===== config.mk =====
export PLATFORM = asap7
export DESIGN_NAME = matrix_sequencer_flat
export DESIGN_NICKNAME = d
export VERILOG_FILES = /design/src/rtl/matrix_pkg.sv /design/src/rtl/matrix_sequencer_if.sv /design/src/rtl/matseq_operand_rf.sv /design/src/rtl/matrix_sequencer.sv /design/src/flat_wrapper.sv
export SDC_FILE = /design/constraint.sdc
export NUM_CORES = 2
export LEC_CHECK = 0
export BUFFER_PORTS_ARGS = -buffer_cell BUFx2_ASAP7_75t_R
export CELL_PAD_IN_SITES_DETAIL_PLACEMENT = 1
export CELL_PAD_IN_SITES_GLOBAL_PLACEMENT = 1
export CORE_MARGIN = 1
export CORE_UTILIZATION = 49
export CORNER = BC
export CTS_BUF_LIST = BUFx8_ASAP7_75t_R
export CTS_CLUSTER_SIZE = 24
export DETAILED_ROUTE_END_ITERATION = 10
export GPL_ROUTABILITY_DRIVEN = 0
export PLACE_DENSITY_LB_ADDON = 0.1
export SYNTH_ARGS = -nofsm -noshare
export SYNTH_HDL_FRONTEND = slang
export SYNTH_HIERARCHICAL = 1
export SYNTH_MINIMUM_KEEP_SIZE = 0
export SYNTH_SLANG_ARGS = --single-unit

===== constraint.sdc =====
# times in ps, capacitances in fF
create_clock -name clk -period 1450 [get_ports clk]
set_input_delay 290 -clock clk [delete_from_list [all_inputs] [get_ports clk]]
set_output_delay 290 -clock clk [all_outputs]
set_load 5 [all_outputs]

===== src/rtl/matrix_pkg.sv =====
// Shared constants, state encoding and small helpers for the 3x3 matrix sequencer.
package matrix_pkg;

    localparam int unsigned MAT_N      = 3;
    localparam int unsigned MAT_ELEMS  = 9;
    localparam int unsigned LOAD_WORDS = 18;
    localparam int unsigned LOAD_CNT_W = 5;
    localparam int unsigned ELEM_CNT_W = 4;

    typedef enum logic [1:0] {
        LOAD = 2'd0,
        CALC = 2'd1,
        SEND = 2'd2
    } state_e;

    function automatic logic is_last_elem(input logic [ELEM_CNT_W-1:0] k);
        return k == ELEM_CNT_W'(MAT_ELEMS - 1);
    endfunction

    function automatic logic is_last_load(input logic [LOAD_CNT_W-1:0] k);
        return k == LOAD_CNT_W'(LOAD_WORDS - 1);
    endfunction

endpackage


===== src/rtl/matrix_sequencer_if.sv =====
// Operand/result streams plus the link to the external combinational multiplier.
interface matrix_sequencer_if
    import matrix_pkg::*;
#(
    parameter int unsigned WIDTH = 32
);
    logic                        in_valid;
    logic                        in_ready;
    logic [WIDTH-1:0]            in_data;
    logic [MAT_ELEMS*WIDTH-1:0]  mm_a;
    logic [MAT_ELEMS*WIDTH-1:0]  mm_b;
    logic [ELEM_CNT_W-1:0]       mm_index;
    logic [WIDTH-1:0]            mm_c;
    logic                        out_valid;
    logic                        out_ready;
    logic [WIDTH-1:0]            out_data;
    logic                        out_last;
    logic                        busy;

    // Sequencer side
    modport slave (
        input  in_valid, in_data, mm_c, out_ready,
        output in_ready, mm_a, mm_b, mm_index, out_valid, out_data, out_last, busy
    );

    // Environment side: operand source, multiplier and result sink
    modport master (
        output in_valid, in_data, mm_c, out_ready,
        input  in_ready, mm_a, mm_b, mm_index, out_valid, out_data, out_last, busy
    );
endinterface


===== src/rtl/matseq_operand_rf.sv =====
// 18-entry operand register file: slots 0..8 hold A, slots 9..17 hold B, both row-major.
module matseq_operand_rf
    import matrix_pkg::*;
#(
    parameter int unsigned WIDTH = 32
) (
    input  logic                       clk,
    input  logic                       rst,
    input  logic                       we,
    input  logic [LOAD_CNT_W-1:0]      waddr,
    input  logic [WIDTH-1:0]           wdata,
    output logic [MAT_ELEMS*WIDTH-1:0] mm_a,
    output logic [MAT_ELEMS*WIDTH-1:0] mm_b
);

    logic [WIDTH-1:0] mem_q [LOAD_WORDS];
    logic [WIDTH-1:0] mem_d [LOAD_WORDS];

    always_comb begin
        mem_d = mem_q;
        if (we) begin
            mem_d[waddr] = wdata;
        end
    end

    always_ff @(posedge clk or posedge rst) begin
        if (rst) begin
            for (int i = 0; i < int'(LOAD_WORDS); i++) begin
                mem_q[i] <= '0;
            end
        end else begin
            mem_q <= mem_d;
        end
    end

    for (genvar k = 0; k < int'(MAT_ELEMS); k++) begin : g_pack
        assign mm_a[k*WIDTH +: WIDTH] = mem_q[k];
        assign mm_b[k*WIDTH +: WIDTH] = mem_q[k + int'(MAT_ELEMS)];
    end

endmodule


===== src/rtl/matrix_sequencer.sv =====
// LOAD/CALC/SEND sequencer feeding an external 3x3 multiplier one result index per cycle.
// Optional synchronous abort input `clear` is present when MATSEQ_CLEAR_EN is defined.
module matrix_sequencer
    import matrix_pkg::*;
#(
    parameter int unsigned WIDTH = 32
) (
    input  logic clk,
    input  logic rst,
`ifdef MATSEQ_CLEAR_EN
    input  logic clear,
`endif
    matrix_sequencer_if.slave bus
);

    state_e                  state_q, state_d;
    logic [LOAD_CNT_W-1:0]   load_cnt_q, load_cnt_d;
    logic [ELEM_CNT_W-1:0]   calc_cnt_q, calc_cnt_d;
    logic [ELEM_CNT_W-1:0]   send_cnt_q, send_cnt_d;
    logic [WIDTH-1:0]        res_q [MAT_ELEMS];
    logic [WIDTH-1:0]        res_d [MAT_ELEMS];
    logic [WIDTH-1:0]        out_data_q, out_data_d;
    logic                    out_valid_q, out_valid_d;
    logic                    out_last_q, out_last_d;
    logic                    in_ready_q, in_ready_d;
    logic                    busy_q, busy_d;
    logic                    rf_we;

    matseq_operand_rf #(
        .WIDTH (WIDTH)
    ) u_rf (
        .clk   (clk),
        .rst   (rst),
        .we    (rf_we),
        .waddr (load_cnt_q),
        .wdata (bus.in_data),
        .mm_a  (bus.mm_a),
        .mm_b  (bus.mm_b)
    );

    // Next-state, counters and registered output values
    always_comb begin
        state_d    = state_q;
        load_cnt_d = load_cnt_q;
        calc_cnt_d = calc_cnt_q;
        send_cnt_d = send_cnt_q;
        res_d      = res_q;
        rf_we      = 1'b0;

        case (state_q)
            LOAD: begin
                if (bus.in_valid && in_ready_q) begin
                    rf_we = 1'b1;
                    if (is_last_load(load_cnt_q)) begin
                        load_cnt_d = '0;
                        state_d    = CALC;
                    end else begin
                        load_cnt_d = load_cnt_q + LOAD_CNT_W'(1);
                    end
                end
            end
            CALC: begin
                res_d[calc_cnt_q] = bus.mm_c;
                if (is_last_elem(calc_cnt_q)) begin
                    calc_cnt_d = '0;
                    send_cnt_d = '0;
                    state_d    = SEND;
                end else begin
                    calc_cnt_d = calc_cnt_q + ELEM_CNT_W'(1);
                end
            end
            SEND: begin
                if (out_valid_q && bus.out_ready) begin
                    if (is_last_elem(send_cnt_q)) begin
                        send_cnt_d = '0;
                        state_d    = LOAD;
                    end else begin
                        send_cnt_d = send_cnt_q + ELEM_CNT_W'(1);
                    end
                end
            end
            default: begin
                state_d    = LOAD;
                load_cnt_d = '0;
                calc_cnt_d = '0;
                send_cnt_d = '0;
            end
        endcase

`ifdef MATSEQ_CLEAR_EN
        // Abort keeps operands and results; only sequencing state is dropped
        if (clear) begin
            state_d    = LOAD;
            load_cnt_d = '0;
            calc_cnt_d = '0;
            send_cnt_d = '0;
            res_d      = res_q;
            rf_we      = 1'b0;
        end
`endif

        in_ready_d  = (state_d == LOAD);
        busy_d      = (state_d != LOAD);
        out_valid_d = (state_d == SEND);
        out_last_d  = (state_d == SEND) && is_last_elem(send_cnt_d);
        out_data_d  = res_d[send_cnt_d];
    end

    always_ff @(posedge clk or posedge rst) begin
        if (rst) begin
            state_q     <= LOAD;
            load_cnt_q  <= '0;
            calc_cnt_q  <= '0;
            send_cnt_q  <= '0;
            for (int i = 0; i < int'(MAT_ELEMS); i++) begin
                res_q[i] <= '0;
            end
            out_data_q  <= '0;
            out_valid_q <= 1'b0;
            out_last_q  <= 1'b0;
            in_ready_q  <= 1'b1;
            busy_q      <= 1'b0;
        end else begin
            state_q     <= state_d;
            load_cnt_q  <= load_cnt_d;
            calc_cnt_q  <= calc_cnt_d;
            send_cnt_q  <= send_cnt_d;
            res_q       <= res_d;
            out_data_q  <= out_data_d;
            out_valid_q <= out_valid_d;
            out_last_q  <= out_last_d;
            in_ready_q  <= in_ready_d;
            busy_q      <= busy_d;
        end
    end

    // calc_cnt is held at zero outside CALC, so it doubles as the multiplier index
    assign bus.mm_index  = calc_cnt_q;
    assign bus.in_ready  = in_ready_q;
    assign bus.busy      = busy_q;
    assign bus.out_valid = out_valid_q;
    assign bus.out_last  = out_last_q;
    assign bus.out_data  = out_data_q;

endmodule

===== src/flat_wrapper.sv =====
// flat-port wrapper written by rule: the top's interface ports become plain ports
module matrix_sequencer_flat import matrix_pkg::*;
#(
    parameter int unsigned WIDTH = 32
)
  (clk, rst, bus_in_valid, bus_in_data, bus_mm_c, bus_out_ready, bus_in_ready, bus_mm_a, bus_mm_b, bus_mm_index, bus_out_valid, bus_out_data, bus_out_last, bus_busy);
  matrix_sequencer_if #(.WIDTH(WIDTH)) bus_i ();
  input  logic clk;
  input  logic rst;
  input wire logic [$bits(bus_i.in_valid)-1:0] bus_in_valid;
  input wire logic [$bits(bus_i.in_data)-1:0] bus_in_data;
  input wire logic [$bits(bus_i.mm_c)-1:0] bus_mm_c;
  input wire logic [$bits(bus_i.out_ready)-1:0] bus_out_ready;
  output wire logic [$bits(bus_i.in_ready)-1:0] bus_in_ready;
  output wire logic [$bits(bus_i.mm_a)-1:0] bus_mm_a;
  output wire logic [$bits(bus_i.mm_b)-1:0] bus_mm_b;
  output wire logic [$bits(bus_i.mm_index)-1:0] bus_mm_index;
  output wire logic [$bits(bus_i.out_valid)-1:0] bus_out_valid;
  output wire logic [$bits(bus_i.out_data)-1:0] bus_out_data;
  output wire logic [$bits(bus_i.out_last)-1:0] bus_out_last;
  output wire logic [$bits(bus_i.busy)-1:0] bus_busy;
  assign bus_i.in_valid = bus_in_valid;
  assign bus_i.in_data = bus_in_data;
  assign bus_i.mm_c = bus_mm_c;
  assign bus_i.out_ready = bus_out_ready;
  assign bus_in_ready = bus_i.in_ready;
  assign bus_mm_a = bus_i.mm_a;
  assign bus_mm_b = bus_i.mm_b;
  assign bus_mm_index = bus_i.mm_index;
  assign bus_out_valid = bus_i.out_valid;
  assign bus_out_data = bus_i.out_data;
  assign bus_out_last = bus_i.out_last;
  assign bus_busy = bus_i.busy;
  matrix_sequencer #(.WIDTH(WIDTH)) u_core (.clk(clk), .rst(rst), .bus(bus_i));
endmodule

==> results.toml <==
[layout]
layout-drive-gt1-share = 0.329
layout.nets = 5764
antenna_cells = 0
fin_cells = 6107
area_delta_synth_final_pct = 14.8

[power]
internal_power_w = 0.00203
ir_drop_v = 0.00235
seqPwrFrac = 0.339
switching_share = 0.385
comb_power_share = 0.426
p_clk_frac = 0.235
finalPower_w = 0.00330
p_leak_nw = 400
p_per_area_nw_per_um2 = 4440
switchingPower_w = 0.00127

[sta]
setup_ws_ps = 804
max_freq_mhz = 1550
rsz0062_at_grt = "no"
period_minus_slack_ps = 646
slew_headroom = -0.0227
slew_violations = 18
tns_ps = 0
period_share = 0.445
skew_ps = 5.00
setup_viol = 0
hold_viol = 0
tightest_slew_ps = 327

[route]
routedWlPerCell_um = 3.06
wirelength_mm = 18.7
drcViolationCount = 0
ant_nets = 0
drtIter0Drc = 1058
viasPerCell = 7.55
first_pass_iters = 4
vias = 46100

[clock_tree]
ctsHoldBuffers = 0
clock-sinks = 914
path_clk_slew_ps = 11
htree_levels = 3
clock-root-buffer = "BUFx8"
cts_setup_buffers = 0
cts_tree = "built"
clk_latency_ps = 76
cts_resized = 0
cts_inserted_buffers = 105
clock_path_buffers = 3

[worst_setup_path]
cp.arrival_ps = 704
critPathKind = "input pin to flip-flop"
critPathRequiredTime_ps = 1509
endpoint_kind = "flip-flop"
max_stage_delay_ps = 79
r2r_setup_slack_ps = 924
path_common_cell = "OA21x2"
crit_fanout = 79
critPathSlowestCell = "INVx3"
crit_family = "buffers and inverters"
critPathLaunchType = "input pin"
crit_buf_inv = 4
path_cells = "BUFx2 > INVx1 > OA211x2 > AOI21x1 > BUFx6f > AND2x4 > INVx3 > OA21x2 > OA21x2 > AO32x1"

[worst_hold_path]
hold_class = "flip-flop to flip-flop"

[yosys]
synth_top_area_share = 0.535
synthTopCellsByCount = "914 x DFFASRHQNx1, 711 x OA21x2, 692 x INVx1"
syn_inst = 4319
synth.distinct_cells = 45
synth-seq-cells = 914
synth.most_common_cell = "DFFASRHQNx1"
synth_top_area_cell = "DFFASRHQNx1"
yosysSeqAreaShare = 0.535
synthTopCellsByArea = "DFFASRHQNx1 54%, OA21x2 11%, NAND2x1 8.0%"
synthFlopType = "DFFASRHQNx1"
avgSynthCellArea_um2 = 0.150
ys_warn_count = 34
synth-async-reset-ratio = 1.00
synth_area_um2 = 647

[flow_run]
max-cap-violations = 0

[die]
io_pins = 684
die_w_um = 38.3
rows = 134
initial_core_util = 0.493
core-area_um2 = 1310
die_h_um = 38.3
die_area_um2 = 1470

[placed_design]
numPortBuffers = 683
dpl.hpwl_mm = 12.7
pre_cts_ws_ps = 758
dp.cells = 5924

[status]
failed_checks = "max-slew violations"
outcome = "complete, but fails checks"

[global_routing]
grt_pass1_vias = 41000
grt_pass1_wl_mm = 26.8
gr-total-overflow = 0
grt_max_degree = 136
grtUsageTotal = 0.148
==> layout make-up <==
class / instances / area, um^2
fill: 9320 / 570
tap: 336 / 9.80
clock buffer: 133 / 23.3
tie: 914 / 40.0
multi-input combinational: 2332 / 236
inverter: 704 / 31.1
clock inverter: 49 / 2.65
timing repair buffer: 725 / 54.0
sequential: 914 / 346
==> kinds of logic after synthesis <==
group | share of synthesized area
DFF | 0.535
other | 0.000135
AOI/OAI and AO/OA | 0.200
buffers and inverters | 0.102
xor gates and xnor gates | 0.000496
and+or+nand+nor | 0.162
==> metrics by stage <==
step | instance area [um^2] | utilization | hold WS, ps
finish | 743 | 0.566 | 37.8
detailed placement | 717 | 0.546 | 37.7
CTS | 743 | 0.566 | 38.0
floorplan | 687 | - | 36.5
global route | 743 | 0.566 | 39.2
global placement | 717 | 0.546 | 37.4
==> worst reg2reg max path, stage delays in order, from the launching register on <==
cell,delay (ps)
DFFASRHQNx1,75
INVx1,12
BUFx3,29
AND2x2,35
NAND3x2,63
AND2x4,70
INVx3,81
NAND2x1,107
AO21x1,19
AO32x1,18
==> power by group through the flow <==
stage | sequential [W] | combinational (W) | clock, W
2_1_floorplan | 0.00116 | 0.00111 | 0
3_3_place_gp | 0.00113 | 0.00137 | 0
3_5_place_dp | 0.00113 | 0.00138 | 0
4_1_cts | 0.00112 | 0.00139 | 0.000779
5_1_grt | 0.00113 | 0.00145 | 0.000811
6_report | 0.00112 | 0.00141 | 0.000777
==> layout by cell type, fill, tap and decap left out, drive strengths merged, types with 56 or more instances in the layout <==
| cell type | n |
|---|---|
| AOI21 | 71 |
| INV | 753 |
| OR3 | 94 |
| AND2 | 56 |
| TIEHI | 914 |
| NAND2 | 591 |
| AO21 | 184 |
| BUF | 858 |
| OA21 | 711 |
| DFFASRHQN | 914 |
| AND3 | 59 |
| OR2 | 89 |
| NOR2 | 199 |
==> registers in the layout, indices dropped and copies added (netlist names), 4 cells and up <==
name,cells
u_core/bus.mm_index,4
u_core/send_cnt_q,4
u_core/res_q,288
u_core/load_cnt_q,5
u_core/u_rf/mm_a,288
u_core/bus.out_data,32
u_core/u_rf/mm_b,288
==> per-layer routing <==
layer,track usage,wire (um),vias up
M2,0.366,7110,26700
M7,0,0,-
M5,0.0358,648,2
M6,0,7,0
M4,0.0577,2390,527
M3,0.277,8560,3406
M1,-,-,15500
==> final timing paths <==
check	start	depth (start not counted)	end
worst max-delay path	bus_out_ready	10	u_core/bus.out_data[14]
worst min register to register	u_core/res_q[69]	1	u_core/res_q[69]
min in group asynchronous	rst	2	u_core/res_q[60]
worst max register to register	u_core/state_q[0]	9	u_core/bus.out_data[19]
worst min-delay path	u_core/res_q[69]	1	u_core/res_q[69]
max in group asynchronous	rst	4	u_core/u_rf/mm_a[146]
No activity file was read; power rests on OpenSTA's default activity.
